--- src/rtl/ps2_pkg.sv ---
// Shared constants and frame FSM state type for the PS/2 keyboard decoder.
package ps2_pkg;

    // Scancode prefix bytes
    localparam logic [7:0] PS2_EXT   = 8'hE0;
    localparam logic [7:0] PS2_BRK   = 8'hF0;
    localparam logic [7:0] PS2_PAUSE = 8'hE1;

    // Frame receiver states: start bit is consumed in StIdle
    typedef enum logic [1:0] {
        StIdle,
        StData,
        StParity,
        StStop
    } ps2_state_e;

endpackage : ps2_pkg

--- src/rtl/ps2_frame_rx.sv ---
// PS/2 frame receiver: synchronizes the raw pins, detects ps2_clk falling
// edges, assembles 11-bit frames and flags parity, stop-bit and timeout errors.
module ps2_frame_rx
    import ps2_pkg::*;
#(
    parameter int unsigned TIMEOUT_CYCLES = 50000
) (
    input  logic       clk_i,
    input  logic       rst_ni,
    input  logic       ps2_clk_i,
    input  logic       ps2_data_i,
    output logic [7:0] byte_o,
    output logic       byte_valid_o,
    output logic       err_o
);

    localparam int unsigned CntW = $clog2(TIMEOUT_CYCLES + 1);
    localparam logic [CntW-1:0] CntLast = CntW'(TIMEOUT_CYCLES - 1);

    logic            clk_s1_q, clk_s2_q, clk_hist_q;
    logic            data_s1_q, data_s2_q;
    ps2_state_e      state_q, state_d;
    logic [2:0]      bit_cnt_q, bit_cnt_d;
    logic [7:0]      shift_q, shift_d;
    logic            parity_q, parity_d;
    logic [CntW-1:0] tcnt_q, tcnt_d;
    logic            fall;
    logic            timeout;

    // Two-flop synchronizers plus history flop on ps2_clk; idle-high on reset
    always_ff @(posedge clk_i or negedge rst_ni) begin
        if (!rst_ni) begin
            clk_s1_q   <= 1'b1;
            clk_s2_q   <= 1'b1;
            clk_hist_q <= 1'b1;
            data_s1_q  <= 1'b1;
            data_s2_q  <= 1'b1;
        end else begin
            clk_s1_q   <= ps2_clk_i;
            clk_s2_q   <= clk_s1_q;
            clk_hist_q <= clk_s2_q;
            data_s1_q  <= ps2_data_i;
            data_s2_q  <= data_s1_q;
        end
    end

    assign fall    = ~clk_s2_q & clk_hist_q;
    assign timeout = (state_q != StIdle) && !fall && (tcnt_q == CntLast);

    // Frame FSM and timeout counter next-state; strobes are combinational so
    // the top can register them on the same edge that consumes the stop bit
    always_comb begin
        state_d      = state_q;
        bit_cnt_d    = bit_cnt_q;
        shift_d      = shift_q;
        parity_d     = parity_q;
        tcnt_d       = tcnt_q;
        byte_valid_o = 1'b0;
        err_o        = 1'b0;

        if (state_q == StIdle || fall) begin
            tcnt_d = '0;
        end else begin
            tcnt_d = tcnt_q + 1'b1;
        end

        if (timeout) begin
            state_d = StIdle;
            tcnt_d  = '0;
            err_o   = 1'b1;
        end else if (fall) begin
            unique case (state_q)
                StIdle: begin
                    if (!data_s2_q) begin
                        state_d   = StData;
                        bit_cnt_d = 3'd0;
                    end
                end
                StData: begin
                    shift_d   = {data_s2_q, shift_q[7:1]};
                    bit_cnt_d = bit_cnt_q + 3'd1;
                    if (bit_cnt_q == 3'd7) begin
                        state_d = StParity;
                    end
                end
                StParity: begin
                    parity_d = data_s2_q;
                    state_d  = StStop;
                end
                StStop: begin
                    // Odd parity: data plus parity bit carry an odd number of ones
                    if (data_s2_q && (^{shift_q, parity_q})) begin
                        byte_valid_o = 1'b1;
                    end else begin
                        err_o = 1'b1;
                    end
                    state_d = StIdle;
                end
                default: state_d = StIdle;
            endcase
        end
    end

    // Frame FSM, shift register and timeout counter state
    always_ff @(posedge clk_i or negedge rst_ni) begin
        if (!rst_ni) begin
            state_q   <= StIdle;
            bit_cnt_q <= 3'd0;
            shift_q   <= 8'h00;
            parity_q  <= 1'b0;
            tcnt_q    <= '0;
        end else begin
            state_q   <= state_d;
            bit_cnt_q <= bit_cnt_d;
            shift_q   <= shift_d;
            parity_q  <= parity_d;
            tcnt_q    <= tcnt_d;
        end
    end

    assign byte_o = shift_q;

endmodule : ps2_frame_rx

--- src/rtl/ps2_keyboard_decoder.sv ---
// PS/2 keyboard scancode decoder: folds E0/F0 prefixes into a held
// keycode/make/ext triple with a one-cycle valid strobe.
module ps2_keyboard_decoder
    import ps2_pkg::*;
#(
    parameter int unsigned TIMEOUT_CYCLES = 50000
) (
    input  logic       clk,
    input  logic       reset,
    input  logic       ps2_clk,
    input  logic       ps2_data,
    output logic [7:0] keycode,
    output logic       key_make,
    output logic       key_ext,
    output logic       key_valid,
    output logic       frame_err
);

    logic [7:0] rx_byte;
    logic       rx_valid;
    logic       rx_err;

    logic [7:0] keycode_q, keycode_d;
    logic       make_q, make_d;
    logic       ext_q, ext_d;
    logic       valid_q, valid_d;
    logic       err_q, err_d;
    logic       ext_pend_q, ext_pend_d;
    logic       brk_pend_q, brk_pend_d;

    ps2_frame_rx #(
        .TIMEOUT_CYCLES(TIMEOUT_CYCLES)
    ) u_rx (
        .clk_i       (clk),
        .rst_ni      (reset),
        .ps2_clk_i   (ps2_clk),
        .ps2_data_i  (ps2_data),
        .byte_o      (rx_byte),
        .byte_valid_o(rx_valid),
        .err_o       (rx_err)
    );

    // Prefix tracking and output triple next-state
    always_comb begin
        keycode_d  = keycode_q;
        make_d     = make_q;
        ext_d      = ext_q;
        valid_d    = 1'b0;
        err_d      = 1'b0;
        ext_pend_d = ext_pend_q;
        brk_pend_d = brk_pend_q;

        if (rx_err) begin
            // A broken frame may have eaten a code, so pending prefixes are stale
            err_d      = 1'b1;
            ext_pend_d = 1'b0;
            brk_pend_d = 1'b0;
        end else if (rx_valid) begin
            case (rx_byte)
                PS2_EXT:   ext_pend_d = 1'b1;
                PS2_BRK:   brk_pend_d = 1'b1;
                PS2_PAUSE: ;
                default: begin
                    keycode_d  = rx_byte;
                    make_d     = ~brk_pend_q;
                    ext_d      = ext_pend_q;
                    valid_d    = 1'b1;
                    ext_pend_d = 1'b0;
                    brk_pend_d = 1'b0;
                end
            endcase
        end
    end

    // Output and prefix flag registers
    always_ff @(posedge clk or negedge reset) begin
        if (!reset) begin
            keycode_q  <= 8'h00;
            make_q     <= 1'b0;
            ext_q      <= 1'b0;
            valid_q    <= 1'b0;
            err_q      <= 1'b0;
            ext_pend_q <= 1'b0;
            brk_pend_q <= 1'b0;
        end else begin
            keycode_q  <= keycode_d;
            make_q     <= make_d;
            ext_q      <= ext_d;
            valid_q    <= valid_d;
            err_q      <= err_d;
            ext_pend_q <= ext_pend_d;
            brk_pend_q <= brk_pend_d;
        end
    end

    assign keycode   = keycode_q;
    assign key_make  = make_q;
    assign key_ext   = ext_q;
    assign key_valid = valid_q;
    assign frame_err = err_q;

endmodule : ps2_keyboard_decoder

--- config.mk ---
export PLATFORM = asap7
export DESIGN_NAME = ps2_keyboard_decoder
export DESIGN_NICKNAME = d
export VERILOG_FILES = /design/src/rtl/ps2_pkg.sv /design/src/rtl/ps2_frame_rx.sv /design/src/rtl/ps2_keyboard_decoder.sv
export SDC_FILE = /design/constraint.sdc
export NUM_CORES = 1
export LEC_CHECK = 0
export ABC_AREA = 1
export BUFFER_PORTS_ARGS = -buffer_cell BUFx2_ASAP7_75t_R
export CORE_MARGIN = 1
export CORE_UTILIZATION = 55
export CORNER = TC
export CTS_CLUSTER_SIZE = 14
export DETAILED_ROUTE_END_ITERATION = 6
export GPL_TIMING_DRIVEN = 0
export PLACE_DENSITY = 0.82
export SYNTH_ARGS = -nofsm -noshare
export SYNTH_HDL_FRONTEND = slang
export SYNTH_SLANG_ARGS = --single-unit
--- constraint.sdc ---
# times in ps, capacitances in fF
create_clock -name clk -period 270 [get_ports clk]
set_input_delay 81 -clock clk [delete_from_list [all_inputs] [get_ports clk]]
set_output_delay 81 -clock clk [all_outputs]
set_load 1 [all_outputs]
==> summary.md, run 1 <==
| Metric | Value |
|---|---|
| Placed cells | 409 |
| Adder-cell share of the synthesized area | 0% |
| Post-synth ARST share | 100% |
| First-pass GRT wire length | 1110 microns |
| Port bufs | 15 |
| R2R setup slack | -22 ps |
| Rel. slew slack | 30.8% |
| Core box area | just over 70 sq um |
| Worst-margin pin slew | 222 ps |
| Tmin final | 292 ps |
| WL M3 | 353 microns |
| Power Total | 920 uW |
| Max Slew Vio Count | 0 |
| Diodes inserted | 0 |
| Compound-cell area share of the yosys netlist | 12.6% |
| Hold EP | u_rx.data_s1_q |
| Most common cell in the netlist | DFFASRHQNx1 |
| Cell taking the most area after synthesis | DFFASRHQNx1 |
| # H-tree levels | 2 |
| Mapped Cells | 284 |
| Clk_skew | 5.95 ps |
| Achievable frequency | 3.42 GHz |
| Area share of and/or/nand/nor cells after synthesis | 29.5% |
| Gr ovfl total | 0 |
| Pre-CTS WS | -36.9 ps |
| Vias in the first global route | 2501 |
| Most frequent cells after synthesis | DFFASRHQNx1, INVx1, NOR2x1 |
| Crit Path Max Fanout | 5 |
| Drt via density | 5.95 |
| Die Width | 10.6 microns |
| Combinational family with the most area after synthesis | simple AND/OR/NAND/NOR gates |
| Xor and xnor area share after synthesis | between 4 and 5% |
| Drt pass-1 iters | 3 |
| Root buffer cell | BUFx2 |
| Worst setup margin | -22.2 ps |
| # IOs | 16 |
| Leak | ~37 nW |
| Pwr dens | 18400 nW/um^2 |
| Fin crit share | 108% |
| Largest net degree at the start of global routing | 50 |
| Proportion of layout cells with a drive suffix above 1 | 27.9% |
| Clk Latency, worst-skew pair | 57 ps |
| WHS Path Cells | 1 |
| Worst hold path class | in2reg |
| Nets | 394 |
| Die height | 10.6 microns |
| GPL Wtd Cong | 0.537 |
| Synthesis-to-finish area growth | 22.8% |
| Wire per inst | 1.47 microns |
| First DRT Iteration DRCs | between 50 and 60 |
| Clock sinks | 49 |
| Failing checks | negative setup slack |
| Synth warn | 1 |
| Primary FF master, synth | DFFASRHQNx1 |
| Reg2reg start | u_rx.byte_o[5] |
| Antenna viol nets, final | 0 |
| Sequential share of the synthesized area | between 40% and 50% |
| Post-Syn Area | 40.8 sq um |
| Critical path capture point type | register |
| Syn Area/Cell | 0.144 sq um |
| Post-route insts no fill | 452 |
| R2R depth | 7 |
| Worst Path Arrival | 332 ps |
| Top Metal Used | M5 |
| Vias | 2691 |
| # DRC | 0 |
| #FFs+latches synth | 49 |
| Clk buf depth | 2 |
| # setup viols final | 14 |
| Cell Rows | 31 |
| DR WL M4 | 58 microns |
| Die area | 113 sq um |
| Fillers | 354 |
| Clk pin slew, worst setup/hold paths | roughly 42 ps |
| Initial core utilization | between 50% and 60% |
| Netlist cell types | 30 |
| Dpl hpwl | 445 microns |
| RSZ-0062 raised after global routing | true |
| R2R Path End | keycode[3] |
| Worst hold margin | 16.0 ps |
| WS Path Type | reg2reg |
| Startpoint of the worst hold path | ps2_data |
| Final WL | around 670 microns |
| WP data required | a little over 300 ps |
| Top post-synthesis cells by area | DFFASRHQNx1, NOR2x1, NAND2x1 |
| GR Util All Layers | 7.58% |
| Setup TNS Final | -222 ps |
| Fin. Hold Viols | 0 |
| CTS tree | done |
| CP startpoint kind | register |
| # Max-Cap Violations | 0 |
| Post-synth top area share | a little under half |
| Status | finished, violations left |
| DRT M2 WL | 240 microns |
| TritonCTS Buffers | 5 |
| Peak supply drop | slightly below 0.007 V |
[flip-flops by register name, indices dropped and copies added, names as in the netlist, 2 cells and up]
register and count:
u_rx.tcnt_q 16, keycode 8, u_rx.byte_o 8, u_rx.state_q 2, u_rx.bit_cnt_q 3
[area by class of cell]
| class | instances | area [sq um] | area share [%] |
|---|---|---|---|
| Multi-Input combinational cell | 177 | 19.4 | 38.6 |
| Sequential cell | 49 | 18.6 | 37.0 |
| Timing Repair Buffer | 51 | 4.30 | 8.58 |
| Inverter | 52 | 2.51 | 5.00 |
| Tie cell | 49 | 2.14 | 4.27 |
| Tap cell | 62 | 1.81 | 3.61 |
| Buffer | 4 | 0.773 | 1.54 |
| Clock buffer | 7 | 0.612 | 1.22 |
| Timing Repair inverter | 1 | 0.0583 | 0.116 |
[logic make-up (layout without fill, tap and decap cells)]
kind of cell	count (synthesis)	count (layout)
AND/OR/NAND/NOR	117	118
buffers and inverters	58	115
AO/OA/AOI/OAI	49	49
flip-flops	49	49
XOR/XNOR	10	10
other	1	49
[report_power, final]
part	leakage (nW)	switching, mW	internal [mW]
registers	7.39	0.0298	0.203
logic	29.0	0.321	0.267
clock network	0.648	0.0639	0.0350
[how the worst max path moves through the flow]
stage | from | end | slack [ps] | cells after the start
after floorplan | u_rx.byte_o[0] | keycode[5] | -19 | 8
after global placement | u_rx.byte_o[7] | keycode[5] | -35 | 8
after detailed placement | u_rx.state_q[1] | u_rx.tcnt_q[12] | -37 | 10
after CTS | u_rx.byte_o[4] | keycode[3] | -22 | 8
after global routing | u_rx.byte_o[5] | keycode[3] | -27 | 7
final | u_rx.byte_o[5] | keycode[3] | -22 | 7
[critical path, cell delays in order, from the launching register on]
cell         delay, ps
DFFASRHQNx1         76
XOR2x2              44
XOR2x2              33
XOR2x1              30
OR2x2               34
NAND2x2             26
OAI21x1             19
NAND2x2             12
[stage by stage]
| stage | cell area (sq um) | util, % |
|---|---|---|
| 4_1_cts | 48.9 | 68.1 |
| 5_1_grt | 50.1 | 69.8 |
| 3_3_place_gp | 46.0 | 63.9 |
| 2_1_floorplan | 43.1 | - |
| 3_5_place_dp | 46.0 | 63.9 |
| 6_report | 50.1 | 69.8 |
[what timing repair did]
| item | 4_1_cts | 5_1_grt |
|---|---|---|
| gates resized for setup | 9 | 4 |
| endpoints found under the setup margin | 35 | 24 |
| cloned | 2 | 0 |
| pin swaps | 22 | 17 |
| hold buffers | 0 | 0 |
| setup buffers | 22 | 15 |
[layout by cell type (no fill, tap or decap), types with 2 or more instances in the layout]
cell,netlist,routed
NAND2x2,5,7
INVx2,4,6
AND3x1,20,19
NAND3x1,14,14
NAND2x1,27,26
AND2x4,1,2
OR3x1,5,5
OAI21x1,13,13
AOI21x1,11,11
NOR3x1,3,3
XNOR2x2,2,2
BUFx6f,1,2
DFFASRHQNx1,49,49
AND4x1,3,3
BUFx2,3,22
INVx1,46,43
INVx4,2,3
TIEHIx1,1,49
NOR2x1,28,24
OA21x2,5,5
BUFx3,0,35
AND2x2,6,5
AO21x1,19,18
XOR2x1,2,2
XOR2x2,6,6
NOR2x2,3,7
[per-layer routing]
layer | up-vias | track usage (%)
M1 | 1051 | -
M2 | 1489 | 16.9
M3 | 134 | 16.0
M4 | 17 | 2.14
M5 | 0 | 1.74
M6 | 0 | 0
M7 | - | 0
No activity file was read; power rests on OpenSTA's default activity.
==> run 2, diff against run 1 <==
Settings changed: ABC_AREA 1 to 0, CORE_UTILIZATION 55 to 54, PLACE_DENSITY 0.82 to 0.81.
==> run 2 against run 1 <==
The flow still finishes with violations (negative setup slack). Synthesized cell count shrank 18%. Clock power is essentially flat. Utilization grew 0.38 points. Critical path type unchanged. Largest cell class is now sequential cells.
==> summary.md, run 2 <==
| Metric | Value |
|---|---|
| Top post-synthesis cells by area | DFFASRHQNx1, AOI21x1, NAND2x1 (was DFFASRHQNx1, NOR2x1, NAND2x1) |
| Combinational Power Share | 56.3% (was 64.0%) |
| Startpoint of the worst hold path | ps2_clk (was ps2_data) |
| Vias in the first global route | 2172 (was 2501) |
| Worst setup margin | -42.2 ps (was -22.2 ps) |
| Mapped Cells | 232 (was 284) |
| CP startpoint kind | register (unchanged) |
| Max reg flops | 16 (unchanged) |
| Biggest register | u_rx.tcnt_q (unchanged) |
| Post-synth ARST share | 100% (unchanged) |
| Post-CTS Hold Fix Bufs | 0 (unchanged) |
| Clk_skew | 6.40 ps (was 5.95 ps) |
| Reg2reg start | u_rx.tcnt_q[0] (was u_rx.byte_o[5]) |
| Final core utilization | 70.2% (was 69.8%) |
| RSZ-0062 raised after global routing | true (unchanged) |
| Wire per inst | 1.46 microns (was 1.47 microns) |
| Fillers | 330 (was 354) |
| Leading cell types in the layout, fill and taps excluded | DFFASRHQNx1, TIEHIx1, INVx1 (unchanged) |
| Syn Area/Cell | 0.151 sq um (was 0.144 sq um) |
| Drt pass-1 iters | 3 (unchanged) |
| Sw frac | 37.5% (was 45.1%) |
| GRT busiest layer | M2 (unchanged) |
| Nets | 335 (was 394) |
| Critical path capture point type | register (unchanged) |
| Antenna viol nets, final | 0 (unchanged) |
| GR Util All Layers | 7.37% (was 7.58%) |
| Clk pin slew, worst setup/hold paths | 43 ps (was 42 ps) |
| Synthesis-to-finish area growth | 25.0% (was 22.8%) |
| First-pass GRT wire length | 968 microns (was 1110 microns) |
| Initial core utilization | 56.1% (was 56.8%) |
| Max Slew Vio Count | 0 (unchanged) |
| First DRT Iteration DRCs | 26 (was 57) |
| Clk pwr share | 10.8% (was 10.7%) |
| Most common cell in the netlist | DFFASRHQNx1 (unchanged) |
| Pwr dens | 21500 nW/um^2 (was 18400 nW/um^2) |
| Grt M3 use | 14.6% (was 16.0%) |
| Sequential Area | 18.6 sq um (unchanged) |
| Worst hold path class | in2reg (unchanged) |
| Internal power | 590 uW (was 505 uW) |
| #FFs+latches synth | 49 (unchanged) |
| # H-tree levels | 2 (unchanged) |
| R2R depth | 8 (was 7) |
| Fin crit share | 116% (was 108%) |
| Netlist cell types | 24 (was 30) |
| Vias | 2372 (was 2691) |
| Root buffer cell | BUFx2 (unchanged) |
| Tmin final | 312 ps (was 292 ps) |
| R2R Path End | frame_err (was keycode[3]) |
| WS Path Type | reg2reg (unchanged) |
| Most frequent cells after synthesis | DFFASRHQNx1, INVx1, NAND2x1 (was DFFASRHQNx1, INVx1, NOR2x1) |
| Setup TNS Final | -545 ps (was -222 ps) |
| # Max-Cap Violations | 0 (unchanged) |
| # IOs | 16 (unchanged) |
| Achievable frequency | 3.20 GHz (was 3.42 GHz) |
| Drt via density | 6.08 (was 5.95) |
| GR Util M4 | 1.91% (was 2.14%) |
| Pre-CTS WS | -72.3 ps (was -36.9 ps) |
| Status | finished, violations left (unchanged) |
| Failing checks | negative setup slack (unchanged) |
| CTS tree | done (unchanged) |
| Clk buf depth | 2 (unchanged) |
| Port bufs | 15 (unchanged) |
| GR Layer Usage M2 | 17.4% (was 16.9%) |
| Post-synth top area share | 52.9% (was 45.5%) |
| Die Width | 10.1 microns (was 10.6 microns) |
| Fin. Hold Viols | 0 (unchanged) |
| Primary FF master, synth | DFFASRHQNx1 (unchanged) |
| Cell Rows | 29 (was 31) |
| Clock sinks | 49 (unchanged) |
| Worst Path Arrival | 354 ps (was 332 ps) |
| Proportion of layout cells with a drive suffix above 1 | 31.9% (was 27.9%) |
| R2R setup slack | -42 ps (was -22 ps) |
| Rel. slew slack | 33.4% (was 30.8%) |
| Sequential power share | 32.9% (was 25.3%) |
| Clk Latency, worst-skew pair | 57 ps (about the same) |
| # DRC | 0 (unchanged) |
| Sequential share of the synthesized area | 52.9% (was 45.5%) |
| # setup viols final | 24 (was 14) |
| Cell taking the most area after synthesis | DFFASRHQNx1 (unchanged) |
| Psw | 354 uW (was 415 uW) |
| Worst-margin pin slew | 213 ps (was 222 ps) |
| Multi-input logic area | 14.9 sq um (was 19.4 sq um) |
| Final WL | 569 microns (was 666 microns) |
| Leak | 32.0 nW (was 37.0 nW) |
| Die area | 101 sq um (was 113 sq um) |
| WHS Path Cells | 1 (unchanged) |
| Largest net degree at the start of global routing | 50 (unchanged) |
| GPL Wtd Cong | 0.542 (was 0.537) |
| Peak supply drop | 0.0103 V (was 0.00674 V) |
| Gr ovfl total | 0 (unchanged) |
| Dpl hpwl | 380 microns (was 445 microns) |
| Core box area | 62.6 sq um (was 71.9 sq um) |
| Synth warn | 1 (unchanged) |
| WP data required | 312 ps (was 310 ps) |
| Die height | 10.1 microns (was 10.6 microns) |
| TritonCTS Buffers | 5 (unchanged) |
| Crit Path Max Fanout | 7 (was 5) |
| Hold EP | u_rx.clk_s1_q (was u_rx.data_s1_q) |
| Diodes inserted | 0 (unchanged) |
| Post-Syn Area | 35.1 sq um (was 40.8 sq um) |
==> run 2: per-stage QoR <==
stage / area, sq um / total power, mW / hold WS [ps] / instances
5_1_grt: 43.9 / 0.976 / 13.0 / 390
2_1_floorplan: 37.4 / 0.675 / 46.6 / 280
4_1_cts: 43.3 / 0.932 / 16.4 / 384
3_5_place_dp: 40.2 / 0.739 / 47.3 / 353
3_3_place_gp: 40.2 / 0.732 / 46.8 / 353
6_report: 43.9 / 0.944 / 17.2 / 390
==> run 2: area by class of cell <==
cell class	instances	share of cell area, %
Buffer	8	1.99
Clock buffer	7	1.39
Clock inverter	1	0.166
Inverter	30	3.02
Multi-Input combinational cell	144	33.8
Sequential cell	49	42.3
Tap cell	58	3.85
Tie cell	49	4.88
Timing Repair Buffer	44	8.54
==> run 2: power by group through the flow <==
stage	Sequential (mW)	Clock, mW	Combinational (mW)
2_1_floorplan	0.320	0	0.355
3_3_place_gp	0.328	0	0.404
3_5_place_dp	0.329	0	0.409
4_1_cts	0.311	0.102	0.519
5_1_grt	0.315	0.107	0.553
6_report	0.311	0.102	0.531
==> run 2: logic make-up after synthesis <==
| kind of cell | count (synthesis) | synth area share (%) |
|---|---|---|
| XOR/XNOR | 10 | 4.57 |
| AND/OR/NAND/NOR | 95 | 24.9 |
| buffers and inverters | 38 | 5.40 |
| AO/OA/AOI/OAI | 39 | 12.1 |
| other | 1 | 0.125 |
| flip-flops | 49 | 52.9 |
==> run 2: worst max-delay path by stage <==
| stage | from | slack (ps) | cells after the start | to |
|---|---|---|---|---|
| after detailed placement | u_rx.tcnt_q[0] | -72 | 6 | u_rx.tcnt_q[15] |
| after CTS | u_rx.tcnt_q[2] | -40 | 8 | brk_pend_q |
| final | u_rx.tcnt_q[0] | -42 | 8 | frame_err |
| after floorplan | u_rx.tcnt_q[1] | -57 | 6 | u_rx.tcnt_q[15] |
| after global routing | u_rx.tcnt_q[0] | -47 | 8 | frame_err |
| after global placement | u_rx.tcnt_q[0] | -68 | 6 | u_rx.tcnt_q[15] |
==> run 2: what timing repair did <==
item / CTS / global route
pin swaps: 11 / 2
gates cloned: 2 / 0
setup endpoints to repair: 25 / 27
setup buffers: 21 / 6
gates resized for setup: 9 / 2
==> run 2: metal layers <==
layer | wire length (microns) | up-vias | share of wire, %
M4 | 46 | 19 | 8.1
M7 | 0 | - | 0
M5 | 17 | 0 | 3.0
M6 | 0 | 0 | 0
M2 | 223 | 1317 | 39
M1 | - | 922 | -
M3 | 281 | 114 | 49
==> run 2: worst max-delay path, stage by stage (launching register included) <==
cell and delay, ps:
DFFASRHQNx1 72, BUFx3 25, OR3x1 35, OR2x2 29
OR5x1 45, BUFx6f 24, AND2x4 21, OR3x1 33
INVx1 12
==> run 3, diff against run 2 <==
--- a/config.mk
+++ b/config.mk
@@ -15,3 +15,5 @@
 export GPL_TIMING_DRIVEN = 0
+export MAX_ROUTING_LAYER = M5
 export PLACE_DENSITY = 0.81
+export SETUP_SLACK_MARGIN = 2.0
 export SYNTH_ARGS = -nofsm -noshare
==> constraint.sdc (replaced) <==
# times in ps, capacitances in fF
create_clock -name clk -period 270 [get_ports clk]
set_input_delay 0 -clock clk [delete_from_list [all_inputs] [get_ports clk]]
set_output_delay 0 -clock clk [all_outputs]
set_load 1 [all_outputs]
==> run 3 against run 2 <==
The run still ends with negative setup slack unresolved. Wire length up 6.7%. Final area up 2.9%. Utilization is 2.0 points higher. Critical path depth stayed put. Largest power group unchanged. Non-clock buffer count up 15. Critical endpoint is now brk_pend_q. Sequential power hardly changed. Critical path type unchanged. Flip-flop and latch count unchanged.
==> summary.md, run 3 (same netlist as run 2, synthesis figures left out) <==
| Metric | Value |
|---|---|
| First-pass GRT wire length | 1010 microns (was 968 microns) |
| Final core utilization | 72.2% (was 70.2%) |
| R2R depth | 8 (unchanged) |
| Biggest register | u_rx.tcnt_q (unchanged) |
| Leak | 33.7 nW (was 32.0 nW) |
| Max Slew Vio Count | 0 (unchanged) |
| Clk_skew | 7.83 ps (was 6.40 ps) |
| Clk buf depth | 2 (unchanged) |
| Die area | 101 sq um (unchanged) |
| Worst-margin pin slew | 130 ps (was 213 ps) |
| Dpl hpwl | 387 microns (was 380 microns) |
| Final WL | 607 microns (was 569 microns) |
| Sw frac | 37.9% (was 37.5%) |
| # H-tree levels | 2 (unchanged) |
| Cell Rows | 29 (unchanged) |
| Largest net degree at the start of global routing | 27 (was 50) |
| # IOs | 16 (unchanged) |
| Worst setup margin | -38.9 ps (was -42.2 ps) |
| Clk pin slew, worst setup/hold paths | 48 ps (was 43 ps) |
| Port bufs | 15 (unchanged) |
| # setup viols final | 24 (unchanged) |
| R2R setup slack | -39 ps (was -42 ps) |
| Fin crit share | 114% (was 116%) |
| Clk pwr share | 11.0% (was 10.8%) |
| Antenna viol nets, final | 0 (unchanged) |
| Tmin final | 309 ps (was 312 ps) |
| TritonCTS Buffers | 5 (unchanged) |
| Sequential power share | 32.6% (was 32.9%) |
| R2R Path End | brk_pend_q (was frame_err) |
| Fin. Hold Viols | 0 (unchanged) |
| Synthesis-to-finish area growth | 28.6% (was 25.0%) |
| # Max-Cap Violations | 0 (unchanged) |
| GR Util All Layers | 10.0% (was 7.37%) |
| Status | finished, violations left (unchanged) |
| Reg2reg start | u_rx.tcnt_q[0] (unchanged) |
| CTS tree | done (unchanged) |
| Power Total | 951 uW (was 944 uW) |
| Combinational Power Share | 56.3% (about the same) |
| Achievable frequency | 3.24 GHz (was 3.20 GHz) |
| Drt via density | 6.19 (was 6.08) |
| Leading cell types in the layout, fill and taps excluded | DFFASRHQNx1, TIEHIx1, BUFx2 (was DFFASRHQNx1, TIEHIx1, INVx1) |
| Peak supply drop | 0.00950 V (was 0.0103 V) |
| Worst hold path class | in2async (was in2reg) |
| Vias in the first global route | 2287 (was 2172) |
| Core box area | 62.6 sq um (unchanged) |
| RSZ-0062 raised after global routing | true (unchanged) |
| Vias | 2505 (was 2372) |
| Root buffer cell | BUFx2 (unchanged) |
| Clock sinks | 49 (unchanged) |
| Die Width | 10.1 microns (unchanged) |
| Internal power | 590 uW (about the same) |
| Max reg flops | 16 (unchanged) |
| CP startpoint kind | register (unchanged) |
| First DRT Iteration DRCs | 58 (was 26) |
| Worst Path Arrival | 351 ps (was 354 ps) |
| Drt pass-1 iters | 4 (was 3) |
| Rel. slew slack | 59.3% (was 33.4%) |
| Gr ovfl total | 0 (unchanged) |
| Wire per inst | 1.50 microns (was 1.46 microns) |
| Worst hold margin | 2.08 ps (was 17.2 ps) |
| Crit Path Max Fanout | 7 (unchanged) |
| Diodes inserted | 0 (unchanged) |
| # DRC | 0 (unchanged) |
| Nets | 350 (was 335) |
| Failing checks | negative setup slack (unchanged) |
| Die height | 10.1 microns (unchanged) |
| WP data required | 312 ps (about the same) |
| Pre-CTS WS | -70.5 ps (was -72.3 ps) |
| Clk Latency, worst-skew pair | 60 ps (was 57 ps) |
| Psw | 361 uW (was 354 uW) |
| GPL Wtd Cong | 0.554 (was 0.542) |
| Proportion of layout cells with a drive suffix above 1 | 34.9% (was 31.9%) |
| Initial core utilization | 56.1% (unchanged) |
| Pwr dens | 21100 nW/um^2 (was 21500 nW/um^2) |
| Critical path capture point type | register (unchanged) |
| WS Path Type | reg2reg (unchanged) |
run 3: cell count changes in the layout (fill, tap and decap cells not counted):
cell | before | now
INVx4 | 0 | 1
INVx2 | 1 | 0
INVx3 | 1 | 2
BUFx6f | 6 | 7
AND2x4 | 1 | 2
AND2x2 | 7 | 6
BUFx2 | 25 | 38
run 3: area by class of cell:
type / instances / area [sq um]
timing repair buffer: 59 / 4.91
tie: 49 / 2.14
buffer: 8 / 0.875
clock inverter: 2 / 0.160
sequential: 49 / 18.6
fill: 333 / 17.4
clock buffer: 6 / 0.539
tap: 58 / 1.69
inverter: 30 / 1.34
multi-input combinational: 144 / 14.9
run 3: critical path, stage by stage, from the launching register on:
cell         delay (ps)
DFFASRHQNx1          72
BUFx3                25
OR3x1                31
OR2x2                28
OR5x1                48
BUFx6f               24
NAND2x2              11
AND4x1               31
OA21x2               21
run 3: how the worst max path moves through the flow:
stage	from	end	slack, ps	cells past startpoint
finish	u_rx.tcnt_q[0]	brk_pend_q	-39	8
detailed placement	u_rx.tcnt_q[0]	u_rx.tcnt_q[15]	-70	6
floorplan	u_rx.tcnt_q[1]	u_rx.tcnt_q[15]	-57	6
CTS	u_rx.tcnt_q[2]	brk_pend_q	-39	8
global placement	u_rx.tcnt_q[0]	u_rx.tcnt_q[15]	-68	6
global route	u_rx.tcnt_q[2]	brk_pend_q	-44	8
run 3: metal layers:
layer | global-route usage (%) | vias up | wire [microns]
M1 | - | 952 | -
M2 | 17.9 | 1419 | 230
M3 | 15.4 | 119 | 304
M4 | 1.91 | 15 | 53
M5 | 2.54 | 0 | 18
M6 | - | 0 | 0
M7 | - | - | 0
run 3: power by group through the flow:
stage / Combinational, mW / Clock [mW] / Sequential (mW)
2_1_floorplan: 0.355 / 0 / 0.320
6_report: 0.536 / 0.105 / 0.310
3_5_place_dp: 0.413 / 0 / 0.330
3_3_place_gp: 0.406 / 0 / 0.328
4_1_cts: 0.529 / 0.106 / 0.310
5_1_grt: 0.556 / 0.111 / 0.313
run 3: timing repair:
action | CTS | global route
hold buffers | 14 | 0
endpoints found under the setup margin | 25 | 26
hold endpoints to repair | 46 | 0
gates cloned | 2 | 0
resized for setup | 8 | 6
setup buffers | 21 | 7
pin swaps | 9 | 3
run 3: metrics by stage:
step | setup TNS, ps | cell area [sq um] | cells
2_1_floorplan | -474 | 37.4 | 280
3_3_place_gp | -704 | 40.2 | 353
3_5_place_dp | -774 | 40.2 | 353
4_1_cts | -422 | 44.3 | 398
5_1_grt | -717 | 45.2 | 405
6_report | -556 | 45.2 | 405
